`config.mk`:
```
export PLATFORM = asap7
export DESIGN_NAME = pc_redirect_ctrl_flat
export DESIGN_NICKNAME = d
export VERILOG_FILES = /design/src/rtl/pc_redirect_ctrl_pkg.sv /design/src/rtl/pc_redirect_ctrl_if.sv /design/src/rtl/pc_redirect_ctrl_prio_sel.sv /design/src/rtl/pc_redirect_ctrl.sv /design/src/flat_wrapper.sv
export SDC_FILE = /design/constraint.sdc
export NUM_CORES = 1
export LEC_CHECK = 0
export ABC_AREA = 1
export BUFFER_PORTS_ARGS = -buffer_cell BUFx2_ASAP7_75t_R
export CAP_MARGIN = 20
export CELL_PAD_IN_SITES_DETAIL_PLACEMENT = 1
export CELL_PAD_IN_SITES_GLOBAL_PLACEMENT = 1
export CORE_MARGIN = 1.2
export CORE_UTILIZATION = 39
export CORNER = BC
export DETAILED_ROUTE_END_ITERATION = 16
export GPL_ROUTABILITY_DRIVEN = 0
export PLACE_DENSITY_LB_ADDON = 0.1
export SLEW_MARGIN = 0
export SYNTH_ARGS = -nofsm -noshare
export SYNTH_HDL_FRONTEND = slang
export SYNTH_SLANG_ARGS = --single-unit
```
`constraint.sdc`:
```
# times in ps, capacitances in fF
create_clock -name clk -period 246 [get_ports clk]
set_clock_uncertainty 20 [all_clocks]
set_input_delay 36.9 -clock clk [delete_from_list [all_inputs] [get_ports clk]]
set_output_delay 36.9 -clock clk [all_outputs]
set_load 2 [all_outputs]
```
`src/rtl/pc_redirect_ctrl_pkg.sv`:
```
// Shared types for the PC redirect controller: FSM states and redirect source ids.
package pc_redirect_pkg;
  localparam int XLEN = 32;

  typedef enum logic [1:0] {
    S_IDLE     = 2'd0,
    S_REDIRECT = 2'd1,
    S_SHADOW   = 2'd2
  } state_e;

  typedef enum logic [1:0] {
    SRC_NONE  = 2'd0,
    SRC_TRAP  = 2'd1,
    SRC_BTYPE = 2'd2,
    SRC_JALR  = 2'd3
  } src_e;
endpackage

```
`src/rtl/pc_redirect_ctrl_if.sv`:
```
// Redirect bus between EXE/CSR request sources, the IF PC mux and the pipeline flush lines.
interface pc_redirect_ctrl_if #(
  parameter int XLEN  = 32,
  parameter int CNT_W = 16
);
  import pc_redirect_pkg::*;

  logic             TRAP_vld;
  logic [XLEN-1:0]  TRAP_ADDR;
  logic             BTYPE_FLUSH;
  logic [XLEN-1:0]  BTYPE_REAL_ADDR;
  logic             JALR_vld;
  logic [XLEN-1:0]  JALR_ADDR;
  // REDIR_vld/IF_ready: a transfer happens on a rising edge where both are high;
  // REDIR_ADDR is stable while REDIR_vld is high unless a trap re-targets it.
  logic             IF_ready;
  logic             REDIR_vld;
  logic [XLEN-1:0]  REDIR_ADDR;
  logic             FLUSH_IFID;
  logic             FLUSH_IDEX;
  logic [CNT_W-1:0] REDIR_cnt;
  state_e           dbg_state;

  modport master (
    input  TRAP_vld, TRAP_ADDR, BTYPE_FLUSH, BTYPE_REAL_ADDR, JALR_vld, JALR_ADDR, IF_ready,
    output REDIR_vld, REDIR_ADDR, FLUSH_IFID, FLUSH_IDEX, REDIR_cnt, dbg_state
  );

  modport slave (
    output TRAP_vld, TRAP_ADDR, BTYPE_FLUSH, BTYPE_REAL_ADDR, JALR_vld, JALR_ADDR, IF_ready,
    input  REDIR_vld, REDIR_ADDR, FLUSH_IFID, FLUSH_IDEX, REDIR_cnt, dbg_state
  );
endinterface

```
`src/rtl/pc_redirect_ctrl_prio_sel.sv`:
```
// Fixed-priority pick among trap, branch and JALR redirect requests (TRAP > BTYPE > JALR).
module redirect_prio_sel #(
  parameter int XLEN = 32
) (
  input  logic                     trap_vld_i,
  input  logic [XLEN-1:0]          trap_addr_i,
  input  logic                     btype_vld_i,
  input  logic [XLEN-1:0]          btype_addr_i,
  input  logic                     jalr_vld_i,
  input  logic [XLEN-1:0]          jalr_addr_i,
  output pc_redirect_pkg::src_e    src_o,
  output logic [XLEN-1:0]          addr_o
);
  import pc_redirect_pkg::*;

  always_comb begin
    src_o  = SRC_NONE;
    addr_o = '0;
    if (trap_vld_i) begin
      src_o  = SRC_TRAP;
      addr_o = trap_addr_i;
    end else if (btype_vld_i) begin
      src_o  = SRC_BTYPE;
      addr_o = btype_addr_i;
    end else if (jalr_vld_i) begin
      src_o  = SRC_JALR;
      addr_o = jalr_addr_i;
    end
  end
endmodule

```
`src/rtl/pc_redirect_ctrl.sv`:
```
// PC redirect sequencer: latches the winning redirect target, hands it to IF and
// holds IF/ID flushed for a shadow window after IF takes it.
module pc_redirect_ctrl #(
  parameter int XLEN   = 32,
  parameter int SHADOW = 2,
  parameter int CNT_W  = 16
) (
  input logic           clk,
  input logic           rst,
  pc_redirect_ctrl_if.master bus
);
  import pc_redirect_pkg::*;

  localparam int SCNT_W = (SHADOW > 1) ? $clog2(SHADOW) : 1;
  localparam logic [XLEN-1:0] BIT0_MASK = {{(XLEN-1){1'b0}}, 1'b1};

  state_e            state_q;
  logic [XLEN-1:0]   addr_q;
  logic [CNT_W-1:0]  cnt_q;
  logic [SCNT_W-1:0] scnt_q;

  src_e              sel_src;
  logic [XLEN-1:0]   sel_addr;
  logic [XLEN-1:0]   lat_addr;
  logic              any_req;

  redirect_prio_sel #(.XLEN(XLEN)) u_prio_sel (
    .trap_vld_i   (bus.TRAP_vld),
    .trap_addr_i  (bus.TRAP_ADDR),
    .btype_vld_i  (bus.BTYPE_FLUSH),
    .btype_addr_i (bus.BTYPE_REAL_ADDR),
    .jalr_vld_i   (bus.JALR_vld),
    .jalr_addr_i  (bus.JALR_ADDR),
    .src_o        (sel_src),
    .addr_o       (sel_addr)
  );

  assign any_req  = (sel_src != SRC_NONE);
  // Targets are at least halfword aligned; bit0 never reaches the PC.
  assign lat_addr = sel_addr & ~BIT0_MASK;

  // Outside IDLE only a trap can win the selector, so lat_addr is the trap target there.
  always_ff @(posedge clk or posedge rst) begin
    if (rst) begin
      state_q <= S_IDLE;
      addr_q  <= '0;
      cnt_q   <= '0;
      scnt_q  <= '0;
    end else begin
      case (state_q)
        S_IDLE: begin
          if (any_req) begin
            addr_q  <= lat_addr;
            state_q <= S_REDIRECT;
          end
        end
        S_REDIRECT: begin
          if (bus.TRAP_vld) begin
            addr_q <= lat_addr;
          end else if (bus.IF_ready) begin
            if (cnt_q != '1) cnt_q <= cnt_q + 1'b1;
            if (SHADOW > 0) begin
              state_q <= S_SHADOW;
              scnt_q  <= SCNT_W'(SHADOW - 1);
            end else begin
              state_q <= S_IDLE;
            end
          end
        end
        S_SHADOW: begin
          if (bus.TRAP_vld) begin
            addr_q  <= lat_addr;
            state_q <= S_REDIRECT;
          end else if (scnt_q == '0) begin
            state_q <= S_IDLE;
          end else begin
            scnt_q <= scnt_q - 1'b1;
          end
        end
        default: state_q <= S_IDLE;
      endcase
    end
  end

  assign bus.REDIR_vld  = (state_q == S_REDIRECT);
  assign bus.REDIR_ADDR = addr_q;
  assign bus.REDIR_cnt  = cnt_q;
  assign bus.dbg_state  = state_q;
  assign bus.FLUSH_IFID = !rst && ((state_q != S_IDLE) || any_req);
  assign bus.FLUSH_IDEX = !rst && ((state_q == S_IDLE) ? any_req : bus.TRAP_vld);
endmodule

```
`src/flat_wrapper.sv`:
```
// flat-port wrapper written by rule: the top's interface ports become plain ports
module pc_redirect_ctrl_flat import pc_redirect_pkg::*;
#(
  parameter int XLEN   = 32,
  parameter int SHADOW = 2,
  parameter int CNT_W  = 16
)
  (clk, rst, bus_TRAP_vld, bus_TRAP_ADDR, bus_BTYPE_FLUSH, bus_BTYPE_REAL_ADDR, bus_JALR_vld, bus_JALR_ADDR, bus_IF_ready, bus_REDIR_vld, bus_REDIR_ADDR, bus_FLUSH_IFID, bus_FLUSH_IDEX, bus_REDIR_cnt, bus_dbg_state);
  pc_redirect_ctrl_if #(.XLEN(XLEN), .CNT_W(CNT_W)) bus_i ();
  input logic clk;
  input logic rst;
  input wire logic [$bits(bus_i.TRAP_vld)-1:0] bus_TRAP_vld;
  input wire logic [$bits(bus_i.TRAP_ADDR)-1:0] bus_TRAP_ADDR;
  input wire logic [$bits(bus_i.BTYPE_FLUSH)-1:0] bus_BTYPE_FLUSH;
  input wire logic [$bits(bus_i.BTYPE_REAL_ADDR)-1:0] bus_BTYPE_REAL_ADDR;
  input wire logic [$bits(bus_i.JALR_vld)-1:0] bus_JALR_vld;
  input wire logic [$bits(bus_i.JALR_ADDR)-1:0] bus_JALR_ADDR;
  input wire logic [$bits(bus_i.IF_ready)-1:0] bus_IF_ready;
  output wire logic [$bits(bus_i.REDIR_vld)-1:0] bus_REDIR_vld;
  output wire logic [$bits(bus_i.REDIR_ADDR)-1:0] bus_REDIR_ADDR;
  output wire logic [$bits(bus_i.FLUSH_IFID)-1:0] bus_FLUSH_IFID;
  output wire logic [$bits(bus_i.FLUSH_IDEX)-1:0] bus_FLUSH_IDEX;
  output wire logic [$bits(bus_i.REDIR_cnt)-1:0] bus_REDIR_cnt;
  output wire logic [$bits(bus_i.dbg_state)-1:0] bus_dbg_state;
  assign bus_i.TRAP_vld = bus_TRAP_vld;
  assign bus_i.TRAP_ADDR = bus_TRAP_ADDR;
  assign bus_i.BTYPE_FLUSH = bus_BTYPE_FLUSH;
  assign bus_i.BTYPE_REAL_ADDR = bus_BTYPE_REAL_ADDR;
  assign bus_i.JALR_vld = bus_JALR_vld;
  assign bus_i.JALR_ADDR = bus_JALR_ADDR;
  assign bus_i.IF_ready = bus_IF_ready;
  assign bus_REDIR_vld = bus_i.REDIR_vld;
  assign bus_REDIR_ADDR = bus_i.REDIR_ADDR;
  assign bus_FLUSH_IFID = bus_i.FLUSH_IFID;
  assign bus_FLUSH_IDEX = bus_i.FLUSH_IDEX;
  assign bus_REDIR_cnt = bus_i.REDIR_cnt;
  assign bus_dbg_state = bus_i.dbg_state;
  pc_redirect_ctrl #(.XLEN(XLEN), .SHADOW(SHADOW), .CNT_W(CNT_W)) u_core (.clk(clk), .rst(rst), .bus(bus_i));
endmodule
```
## After elaboration in Yosys (flattened, before gate mapping)

Index checks and enable logic that the tools add are counted.
Widths: inputs -> output; s select.

| storage, ports and cells | value |
|---|---|
| bits of input ports | 102 |
| word-level logic and storage cells | 51 |
| register bits after elaboration | 51 |
| output and inout bits | 53 |

| cells by class | value |
|---|---|
| add/subtract/negate cells | 2 |
| multiplexer cells | 21 |
| equal/unequal tests | 9 |
| reduce and logical (&&, ||, !) cells | 14 |
| bitwise operators | 1 |

Operator list:

| cell | number |
|---|---|
| $mux 32 | 5 |
| $pmux 32 s2 | 1 |
| $add 16x1->16 const B | 1 |
| $mux 2 | 8 |
| $ne 16x16->1 const B | 1 |
| $reduce_and 4->1 | 3 |
| $reduce_bool 2->1 | 4 |
| $ne 2x2->1 const B | 3 |
| $pmux 2 s3 | 1 |
| $mux 1 | 5 |
| $ne 2x1->1 const B | 2 |
| $ne 3x3->1 const B | 1 |
| $reduce_and 3->1 | 1 |
| $eq 2x1->1 const B | 1 |
| $eq 2x2->1 const B | 1 |
| $logic_and 1x1->1 | 2 |
| $logic_not 2->1 | 1 |
| $pmux 1 s2 | 1 |
| $reduce_or 2->1 | 1 |
| $logic_not 1->1 | 1 |
| $logic_or 1x1->1 | 1 |
| $not 1->1 | 1 |
| $sub 1x1->1 const B | 1 |

## Logic depth before layout (Yosys ltp)

Gate-level depths: netlist of the first run.

| logic depth | value |
|---|---|
| depth in word-level cells | 6 |
| mapped depth | 8 |
| mapped depth without buffers | 8 |

## Modules after synthesis

From an unflattened synthesis of the first run, not the netlist that was laid out.

| second synthesis, totals | value |
|---|---|
| cell total of the unflattened synthesis | 432 |
| area total of the unflattened synthesis | 57.066 µm² |

Modules (own cells, without submodules):

| module | sequential area each (µm²) | times used | cells an instance | area an instance (µm²) |
|---|---|---|---|---|
| pc_redirect_ctrl | 18.954 | 1 | 282 | 38.783 |
| redirect_prio_sel | 0.000 | 1 | 150 | 18.283 |

## Worst setup path before layout of the first run

Ideal clock, no wire load.

| timing path | value |
|---|---|
| path type | reg2reg |
| from | reg u_core.cnt_q[1], in the netlist u_core.bus.REDIR_cnt[1] |
| to | reg u_core.cnt_q[10], in the netlist u_core.bus.REDIR_cnt[10] |
| arrival | 182.9 ps |
| cell stages (with the launch flop) | 8 |
| path buffers | 0 |
| setup time | 5.8 ps |
| required time | 220.2 ps |
| period minus slack after synthesis | 208.7 ps |
| slack | 37.3 ps |
| cell sequence | DFFASRHQNx1 -> NOR2x2 -> NAND2x2 -> NOR2x2 -> AOI21x1 -> NOR2x2 -> NAND2x1 -> NAND2x1 |

| on the way | value |
|---|---|
| longest elaborated chain between the ends | 2 |
| elaborated cells on any way between the ends | 3 |
| those cells by class | 1 x add/sub; 1 x eq/ne; 1 x reduce/logical |

Ends and longest elaborated chain:

| item | RTL line | RTL |
|---|---|---|
| start: declaration | pc_redirect_ctrl.sv:19 | `logic [CNT_W-1:0] cnt_q;` |
| start signal: assignment | pc_redirect_ctrl.sv:61 | `if (cnt_q != '1) cnt_q <= cnt_q + 1'b1;` |
| branches (longest 2 deep; another with $add 16x1->16) | - |  |

Parallel ways; which one is timed is not known.
A chain may end at the register's enable or synchronous reset.

## Final worst setup path of the first run

| timing path | value |
|---|---|
| from | reg u_core.state_q[0], in the netlist u_core.bus.dbg_state[0] |
| to | out bus_FLUSH_IDEX |

| on the way | value |
|---|---|
| longest elaborated chain between the ends | 3 |

Ends and longest elaborated chain:

| item | RTL line | RTL |
|---|---|---|
| start: declaration | pc_redirect_ctrl.sv:17 | `state_e state_q;` |
| start signal: assignment | pc_redirect_ctrl.sv:45 | `state_q <= S_IDLE;` |
| start signal: assignment | pc_redirect_ctrl.sv:54 | `state_q <= S_REDIRECT;` |
| start signal: assignment | pc_redirect_ctrl.sv:63 | `state_q <= S_SHADOW;` |
| $logic_not 2->1 | pc_redirect_ctrl.sv:90 | `assign bus.FLUSH_IDEX = !rst && ((state_q == S_IDLE) ? any_req : bus.TRAP_vld);` |
| $mux 1 | pc_redirect_ctrl.sv:90 |  |
| $logic_and 1x1->1 | pc_redirect_ctrl.sv:90 |  |
| end: declaration | flat_wrapper.sv:22 | `output wire logic [$bits(bus_i.FLUSH_IDEX)-1:0] bus_FLUSH_IDEX;` |

No other way between the ends.

==> results of run 1 <==
==> worst min-delay path: stages <==
cell and delay [ps]:
BUFx2 10, NAND2x1 8, AO21x1 16, AND3x1 12
==> placed cells by master (no fill, tap or decap), types with 2 or more instances in the layout <==
cell and n:
NAND3x1 4, NAND2x1 30, NOR2x2 5, NOR2x1 15
NOR3x1 3, AND2x2 35, AOI21x1 36, BUFx2 214
AO22x1 31, INVx1 55, XOR2x2 9, AO21x1 4
OAI21x1 75, DFFASRHQNx1 50, BUFx4 5, NAND2x2 2
INVx2 9, BUFx3 10, BUFx6f 3, TIEHIx1 50
AND3x1 3
==> stage by stage <==
step                      std cells   util  instance area [um^2]
final                           739  0.558                  73.1
after global routing            739  0.558                  73.1
after CTS                       739  0.558                  73.1
after detailed placement        668  0.515                  67.5
after global placement          668  0.515                  67.5
after floorplan                 445      -                  54.6
==> power by group through the flow <==
stage               Combinational, W  Clock (W)  Sequential (W)
CTS                         0.000614   0.000202        0.000406
floorplan                   0.000427          0        0.000408
detailed placement          0.000585          0        0.000414
global route                0.000643   0.000209        0.000409
finish                      0.000607   0.000197        0.000405
global placement            0.000579          0        0.000412
==> final timing paths <==
kind | depth (start not counted) | slack (ps) | end | from
min in group asynchronous | 4 | 7 | u_core.bus.REDIR_ADDR[19]$_DFFE_PP0P_ | rst
hold / removal | 4 | 5 | u_core.bus.dbg_state[0]$_DFFE_PP0P_ | bus_IF_ready
setup reg to reg | 5 | 27 | u_core.bus.REDIR_cnt[0]$_DFFE_PP0P_ | u_core.bus.REDIR_cnt[4]$_DFFE_PP0P_
hold reg to reg | 1 | 23 | u_core.bus.REDIR_cnt[2]$_DFFE_PP0P_ | u_core.bus.REDIR_cnt[2]$_DFFE_PP0P_
setup / recovery | 4 | 10 | bus_FLUSH_IDEX | u_core.bus.dbg_state[0]$_DFFE_PP0P_
max in group asynchronous | 4 | 169 | u_core.bus.REDIR_ADDR[18]$_DFFE_PP0P_ | rst
==> logic make-up after synthesis <==
| logic type | synth area share |
|---|---|
| flops | 0.361 |
| simple gates | 0.183 |
| buf+inv | 0.0900 |
| xor+xnor | 0.0275 |
| compound gates | 0.337 |
| other cells | 0.00167 |
==> area by class of cell <==
| cell class | count | area, um^2 | share of cell area |
|---|---|---|---|
| well taps | 84 | 2.45 | 0.0335 |
| clock buffers | 8 | 0.991 | 0.0136 |
| repair buffers | 226 | 16.8 | 0.230 |
| multi-input cells | 256 | 28.7 | 0.393 |
| tie cells | 51 | 2.23 | 0.0305 |
| inverters | 64 | 2.93 | 0.0401 |
| flip-flops and latches | 50 | 19.0 | 0.259 |
==> flip-flops by register name (all words and copies together), names as in the netlist <==
register and flops:
u_core.bus.dbg_state 2, u_core.bus.REDIR_ADDR 31, u_core.bus.REDIR_cnt 16, u_core.scnt_q 1
==> layer usage <==
layer / GRT usage / vias to the layer above / part of all wire
M7: 0 / - / 0
M6: 0 / 0 / 0
M5: 0.0313 / 0 / 0.059
M4: 0.0500 / 76 / 0.12
M3: 0.178 / 236 / 0.47
M2: 0.172 / 2437 / 0.35
M1: - / 1754 / -
==> results.md, run 1 <==
* CTS Hold Bufs at 63
* Post-cts resize count at 0
* Via count at 4503
* Crit path max fanout at 4
* Largest net degree at the start of global routing at 33
* CTS clk-pin slew, worst paths at 22 ps
* Inserted Diodes at 0
* Post-synthesis sequential element count at 50
* Synth warn at 1
* Post-synth top cells: OAI21x1, INVx1, DFFASRHQNx1
* Dpl hpwl at 1040 um
* CTS Buf Count at 5
* Power share of the clock group at 0.163
* Seq/Total Area, Yosys at 0.361
* Detail Route Antenna Nets at 0
* Mean Syn Cell Area at 0.133 um^2
* Most numerous cell in the Yosys netlist: OAI21x1
* Average wire per standard cell at about 1.8 um
* Skew-Pair Late Insertion Delay at 45 ps
* Top FF cell, synth: DFFASRHQNx1
* Dpl ws at roughly 29 ps
* Post-layout min period at 236 ps
* Worst hold slack at 5.36 ps
* Async SR Flop Fraction at 1.00
* Slew Limit Fails at 0
* Sw Ratio at 0.403
* Setup Fix Bufs, Post-CTS at 0
* Buffers on Ports at 150
* Gate power share at 0.502
* CTS tree: built
* Total net switching power at 0.000487 W
* Pin slew with the least headroom to its limit at 120 ps
* Die Wd at 14.0 um
* Number of global-route vias before repair at 4717
* Fmax at 4230 MHz
* Leak pwr at 36.0 nW
* Peak supply drop at 4250 uV
* Clk sinks at 50
* Initial Util at 0.401
* Mapped cell area at ~53 um^2
* Worst path bufs/invs at 1
* Final setup fails at 0
* Kind of critical path: register to primary output
* Critical Path Sink Type: primary output
* Die height at 14.0 um
* Worst setup SP type: register
* Pwr Density at ~17000 nW/um^2
* Root Driver: BUFx4
* Yosys cell types at 24
* Delay-heaviest family, CP: simple AND/OR/NAND/NOR gates
* Final Hold Fails at 0
* Gate Count Post-Synth at approximately 400
* DR iter-0 viols at 84
* # rows at 42
* Core Box Area at 131 um^2
* Worst-path cell chain: AND4x1 > NOR2x1 > AND2x2 > BUFx2
* Hold WC Path Type: input pin to register
* Worst Path Required at 189 ps
* Fillers at 1035
* CP max-delay cell: DFFASRHQNx1
* Final period util at 0.961
* CTS Buffer Depth at 2
* Global-route wire length before repair at about 2200 um
* Final nets at 756
* Wire length on M4 at around 160 um
* Slew HR at 0.626
* Ranking of synthesized cells by area: DFFASRHQNx1, OAI21x1, AOI21x1, AO22x1, AND2x2
* Area Overhead vs Synth at 39.3%
* Total track usage at 0.0880
* Status: finished, final reports clean
* Boundary Pins at 155
* Routed M2 length at 482 um
* Final setup margin at between 9 and 10 ps
* Power Total at 0.00121 W
* M3 WL at 640 um
* Max H-tree Level at 2
* Grt total ovfl at 0
* DR pass1 iterations at 4
* Unrepaired setup endpoints after global routing: no
* Setup TNS Final at 0 ps
* Worst Path Arrival at 179 ps
* Int Power at 0.000722 W
* Share of layout cells above drive strength 1 at 0.453
* Crit path largest cell delay at ~54 ps
* Share of Yosys cell area claimed by the top area cell type at 0.361
* Max cap viols at 0
* Die area at 196 um^2
* DRC Markers at 0
* Vias/cell at 6.09
* Seq pwr share at 0.335
* Leading area contributor after synthesis: DFFASRHQNx1
* Post-Route WL at approximately 1400 um
Power figures use the tool's default switching activity.
==> inputs of run 2 (changes only) <==
==> constraint.sdc (replaced) <==
# times in ps, capacitances in fF
create_clock -name clk -period 246 [get_ports clk]
set_clock_uncertainty 20 [all_clocks]
set_input_delay 49.2 -clock clk [delete_from_list [all_inputs] [get_ports clk]]
set_output_delay 49.2 -clock clk [all_outputs]
set_load 2 [all_outputs]
==> run 2 against run 1 <==
Compared with the run above:
- clock power fell by 19%
- cell area fell by 6.1%
- clock-buffer cell count fell by 1
- core utilization fell by 3.4 points
- global-route usage fell by 0.73 points
- via count fell by 8.1%
- register-to-register slack got worse by 4 ps
- critical path type unchanged
- largest power group unchanged
==> results.md, run 2 (synthesized netlist as in run 1, its figures left out) <==
* Status: finished, final reports clean
* Grt M3 use at 0.155 (-0.0232)
* Die height at 14.0 um (unchanged)
* CTS Buf Count at 5 (unchanged)
* CTS Buffer Depth at 2 (unchanged)
* Slew Limit Fails at 0 (unchanged)
* Final cell count without fillers at 680 (-8.0%)
* Final Hold Fails at 0 (unchanged)
* Worst hold slack at 5.29 ps (-0.0669 ps)
* Die Wd at 14.0 um (unchanged)
* Final setup fails at 0 (unchanged)
* Detail Route Antenna Nets at 0 (unchanged)
* Max H-tree Level at 2 (unchanged)
* Final Util at 0.524 (-0.0342)
* Setup TNS Final at 0 ps (unchanged)
* Dpl cells at 669 (+0.15%)
* DR iter-0 viols at 52 (-38%)
* Global-route wire length before repair at 2050 um (-8.4%)
* # rows at 42 (unchanged)
* DRC Markers at 0 (unchanged)
* Buffers on Ports at 150 (unchanged)
* Most frequent cells in the layout: BUFx2, OAI21x1, INVx1, DFFASRHQNx1, TIEHIx1
* Unrepaired setup endpoints after global routing: yes
* Routing usage on M4 at 0.0456 (-0.00445)
* Clk sinks at 50 (unchanged)
* Boundary Pins at 155 (unchanged)
* Total track usage at 0.0807 (-0.00725)
* Fmax at 4140 MHz (-2.2%)
* Max cap viols at 0 (unchanged)
* Critical Path Sink Type: primary output
* Pin slew with the least headroom to its limit at 114 ps (-5.90 ps)
* Kind of critical path: register to primary output
* Final period util at 0.982 (+0.0215)
* CTS clk-pin slew, worst paths at 21 ps (about the same)
* Inserted Diodes at 0 (unchanged)
* Via count at 4137 (-8.1%)
* Worst setup SP type: register
* Post-layout min period at 242 ps (+5.29 ps)
* Final Instance Area at 68.7 um^2 (-6.1%)
* Dpl hpwl at 1040 um (+0.50%)
* CTS tree: built
* Most used routing layer: M2
* Crit path max fanout at 4 (unchanged)
* Fillers at 971 (-6.2%)
* Pwr Density at 16800 nW/um^2 (+1.3%)
* Largest net degree at the start of global routing at 33 (unchanged)
* Worst Path Arrival at 172 ps (-7 ps)
* Slew HR at 0.645 (+0.0185)
* Average wire per standard cell at 1.87 um (+1.4%)
* Peak supply drop at 4500 uV (+6.0%)
* Grt total ovfl at 0 (unchanged)
* Skew-Pair Late Insertion Delay at 45 ps (about the same)
* Initial Util at 0.401 (unchanged)
* Leak pwr at 33.1 nW (-8.1%)
* Final nets at 697 (-7.8%)
* Worst Path Required at 177 ps (-12 ps)
* Share of layout cells above drive strength 1 at 0.401 (-0.0524)
* Number of global-route vias before repair at 4287 (-9.1%)
* Core Box Area at 131 um^2 (unchanged)
* Root Driver: BUFx4
* DR pass1 iterations at 3 (-1)
* CTS Hold Bufs at 0 (-100%)
* Die area at 196 um^2 (unchanged)
* Vias/cell at 6.08 (-0.16%)
* Post-Route WL at 1270 um (-6.7%)
* Most common cell after layout, fill and taps aside: BUFx2
* Hold WC Path Type: input pin to register
* Max FFs per register at 31 (unchanged)
* Area Overhead vs Synth at 30.8%
* Register-to-Register Setup Slack at 23 ps (-4 ps)
* GRT M2 Usage at 0.166 (-0.00672)
* Placed inst area at 67.6 um^2 (+0.13%)
-- run 2: through the flow --
step | power (W) | setup WS [ps]
floorplan | 0.000835 | 37.3
global placement | 0.000992 | 18.7
detailed placement | 0.000999 | 17.3
CTS | 0.00116 | 1.62
global route | 0.00120 | -2.80
finish | 0.00115 | 4.32
-- run 2: report_power, final --
| part | leakage [nW] | switching (W) | internal (W) |
|---|---|---|---|
| Sequential | 5.59 | 0.0000496 | 0.000354 |
| Clock | 0.516 | 0.0000988 | 0.0000616 |
| Combinational | 27.0 | 0.000333 | 0.000253 |
| Total | 33.1 | 0.000482 | 0.000669 |
-- run 2: what timing repair did --
item | 4_1_cts | 5_1_grt
setup endpoints to repair | 1 | 1
hold endpoints to repair | 0 | 0
resized for setup | 1 | 1
setup buffers | 3 | 0
-- run 2: metal layers --
layer | vias up | wire length [um] | share of wire
M5 | 0 | 83 | 0.065
M3 | 231 | 576 | 0.45
M7 | - | 0 | 0
M6 | 0 | 0 | 0
M4 | 76 | 152 | 0.12
M1 | 1636 | - | -
M2 | 2194 | 462 | 0.36
-- run 2: worst paths after layout --
kind | depth (start not counted) | start | endpoint
worst max-delay path | 4 | u_core.bus.dbg_state[1]$_DFFE_PP0P_ | bus_FLUSH_IDEX
worst min-delay path | 4 | bus_TRAP_ADDR[10] | u_core.bus.REDIR_ADDR[10]$_DFFE_PP0P_
worst max register to register | 6 | u_core.bus.REDIR_cnt[1]$_DFFE_PP0P_ | u_core.bus.REDIR_cnt[12]$_DFFE_PP0P_
worst min register to register | 1 | u_core.bus.REDIR_cnt[2]$_DFFE_PP0P_ | u_core.bus.REDIR_cnt[2]$_DFFE_PP0P_
max in group asynchronous | 3 | rst | u_core.bus.REDIR_ADDR[24]$_DFFE_PP0P_
min in group asynchronous | 3 | rst | u_core.bus.dbg_state[0]$_DFFE_PP0P_
-- run 2: final cells by class --
cell class | count | area [um^2] | share of cell area
timing repair buffer | 167 | 12.6 | 0.184
clock inverter | 1 | 0.0729 | 0.00106
inverter | 64 | 2.93 | 0.0427
multi-input combinational | 256 | 28.8 | 0.419
tie | 51 | 2.23 | 0.0325
sequential | 50 | 19.0 | 0.276
tap | 84 | 2.45 | 0.0357
clock buffer | 7 | 0.656 | 0.00956
-- run 2: worst max-delay path, cell delays in order, from the launching register on --
cell,delay [ps]
DFFASRHQNx1,52
AND4x2,34
NOR2x1,11
AND2x2,17
BUFx3,13
==> inputs of run 3 (changes only) <==
Settings changed: CORE_UTILIZATION 39 to 40, SYNTH_HIERARCHICAL from default to 1, SYNTH_MINIMUM_KEEP_SIZE from default to 0.
==> run 3 against run 2 <==
Compared with the run above:
- routed wire length rose by 8.6%
- cell count is 5.0% higher
- clock-buffer cell count grew 1
- cell area rose by 4.7%
- sequential power increased by 29%
- critical path depth up 1
- non-clock buffer count grew 2
- combinational power up 19%
- critical path type unchanged
==> results.md, run 3 <==
* Post-Route WL at 1380 um (+8.6%)
* Grt total ovfl at 0 (unchanged)
* Synth warn at 34 (+33)
* Final setup margin at 8.71 ps (+4.39 ps)
* Worst hold slack at 7.64 ps (+2.35 ps)
* Register-to-Register Setup Slack at 24 ps (about the same)
* Status: finished, final reports clean
* DR pass1 iterations at 4 (+1)
* Number of global-route vias before repair at 4357 (+1.6%)
* Gate power share at 0.492 (-0.018)
* Global-route wire length before repair at 2190 um (+6.8%)
* Total track usage at 0.0824 (+0.00165)
* Slew HR at 0.536 (-0.109)
* Inserted Diodes at 0 (unchanged)
* Critical Path Sink Type: primary output
* Power share of the clock group at 0.143 (+0.004)
* CTS Buffer Depth at 2 (unchanged)
* # rows at 43 (+2.4%)
* Most common cell after layout, fill and taps aside: BUFx2
* Dpl cells at 704 (+5.2%)
* CTS clk-pin slew, worst paths at 20 ps (about the same)
* Boundary Pins at 155 (unchanged)
* Final setup fails at 0 (unchanged)
* Leak pwr at 34.2 nW (+3.5%)
* Reg2reg path depth at 6 (unchanged)
* Worst Path Required at 177 ps (about the same)
* DR iter-0 viols at 55 (+5.8%)
* Dpl ws at 4.54 ps (-12.8 ps)
* Crit path max fanout at 3 (-1)
* Worst setup SP type: register
* Final nets at 729 (+4.6%)
* Mean Syn Cell Area at 0.132 um^2 (-0.28%)
* Pwr Density at 19700 nW/um^2 (+18%)
* Worst-path cell chain: AND2x2 > AND2x2 > NOR2x1 > OA21x2 > BUFx2
* Setup Fix Bufs, Post-CTS at 2 (-1)
* Max cap viols at 0 (unchanged)
* Fillers at 1034 (+6.5%)
* Int Power at 0.000845 W (+26%)
* Peak supply drop at 5360 uV (+19%)
* Initial Util at 0.412 (+0.0115)
* CTS Hold Bufs at 0 (unchanged)
* CP max-delay cell: DFFASRHQNx1
* Fmax at 4210 MHz (+1.9%)
* Pin slew with the least headroom to its limit at 149 ps (+34.9 ps)
* Worst Path Arrival at 168 ps (-4 ps)
* Via count at 4341 (+4.9%)
* Detail Route Antenna Nets at 0 (unchanged)
* DRC Markers at 0 (unchanged)
* Vias/cell at 6.08 (about the same)
* Core Box Area at 137 um^2 (+4.8%)
* Unrepaired setup endpoints after global routing: no
* Worst path bufs/invs at 1 (unchanged)
* Kind of critical path: register to primary output
* Total net switching power at 0.000574 W (+19%)
* Crit Reg-Reg Endpoint: u_core/bus.REDIR_cnt[0]$_DFFE_PP0P_
* Clk sinks at 50 (unchanged)
* Most frequent cells in the layout: BUFx2, NOR2x1, AOI21x1, INVx1
* Largest net degree at the start of global routing at 51 (+55%)
* Slew Limit Fails at 0 (unchanged)
* Buffers on Ports at 150 (unchanged)
* Max FFs per register at 31 (unchanged)
* Skew-Pair Late Insertion Delay at 44 ps (about the same)
* Root Driver: BUFx4
* Final period util at 0.965 (-0.0179)
* Die Wd at 14.3 um (+2.1%)
* Gate Count Post-Synth at 428 (+8.1%)
* Share of layout cells above drive strength 1 at 0.334 (-0.0666)
* Die area at 204 um^2 (+4.2%)
* CP dominant cell by count: AND2x2
* Mapped cell area at 56.6 um^2 (+7.8%)
* Post-layout min period at 237 ps (-4.39 ps)
* Crit path largest cell delay at 45 ps (-7 ps)
* CTS tree: built
* Average wire per standard cell at 1.94 um (+3.4%)
* Max H-tree Level at 2 (unchanged)
* Area Overhead vs Synth at 27.0%
* Die height at 14.3 um (+2.1%)
* Final cell count without fillers at 714 (+5.0%)
* Hold WC Path Type: input pin to async pin
* Final Hold Fails at 0 (unchanged)
* R2r startpoint: u_core/bus.REDIR_cnt[1]$_DFFE_PP0P_
* Delay-heaviest family, CP: simple AND/OR/NAND/NOR gates
* Post-cts resize count at 0 (-1)
* Sw Ratio at 0.405 (-0.0142)
* Dpl hpwl at 1130 um (+8.3%)
* CTS Buf Count at 5 (unchanged)
* Seq pwr share at 0.365 (+0.014)
* Setup TNS Final at 0 ps (unchanged)
## run 3: worst min-delay path, cell delays in order
cell and delay (ps):
BUFx2 12, INVx1 5, BUFx3 34
## run 3: cell type report
| cell class | count | area [um^2] | area share |
|---|---|---|---|
| clock buffer | 8 | 1.04 | 0.0144 |
| inverter | 59 | 2.74 | 0.0381 |
| multi-input combinational | 291 | 31.6 | 0.440 |
| sequential | 50 | 19.0 | 0.264 |
| tap | 86 | 2.51 | 0.0349 |
| tie | 51 | 2.23 | 0.0310 |
| timing repair buffer | 169 | 12.8 | 0.178 |
## run 3: through the flow
stage | instance area [um^2] | total power [W] | utilization
after floorplan | 58.7 | 0.00101 | -
after global placement | 70.7 | 0.00122 | 0.515
after detailed placement | 70.7 | 0.00123 | 0.515
after CTS | 71.9 | 0.00144 | 0.524
after global routing | 71.9 | 0.00148 | 0.524
final | 71.9 | 0.00142 | 0.524
## run 3: worst max path at each step
stage	start	endpoint	slack, ps	cells past startpoint
6_report	u_core/bus.dbg_state[0]$_DFFE_PP0P_	bus_FLUSH_IDEX	9	5
5_1_grt	u_core/bus.dbg_state[0]$_DFFE_PP0P_	bus_FLUSH_IDEX	2	5
4_1_cts	u_core/bus.dbg_state[0]$_DFFE_PP0P_	bus_FLUSH_IDEX	7	5
3_5_place_dp	bus_TRAP_vld	u_core/bus.REDIR_cnt[0]$_DFFE_PP0P_	5	7
3_3_place_gp	bus_TRAP_vld	u_core/bus.REDIR_cnt[0]$_DFFE_PP0P_	5	7
2_1_floorplan	bus_BTYPE_FLUSH	u_core/bus.REDIR_ADDR[10]$_DFFE_PP0P_	11	10
## run 3: layer usage
metal	share of wire	global-route usage	wire length, um	vias to the layer above
M1	-	-	-	1700
M7	0	0	0	-
M6	0	0	0	0
M4	0.12	0.0487	165	83
M5	0.062	0.0340	86	0
M3	0.44	0.155	612	226
M2	0.38	0.168	519	2332
## run 3: power by group through the flow
stage	combinational (W)	sequential, W	clock, W
detailed placement	0.000699	0.000531	0
finish	0.000699	0.000518	0.000203
global placement	0.000694	0.000529	0
floorplan	0.000485	0.000523	0
CTS	0.000710	0.000519	0.000208
global route	0.000737	0.000526	0.000214
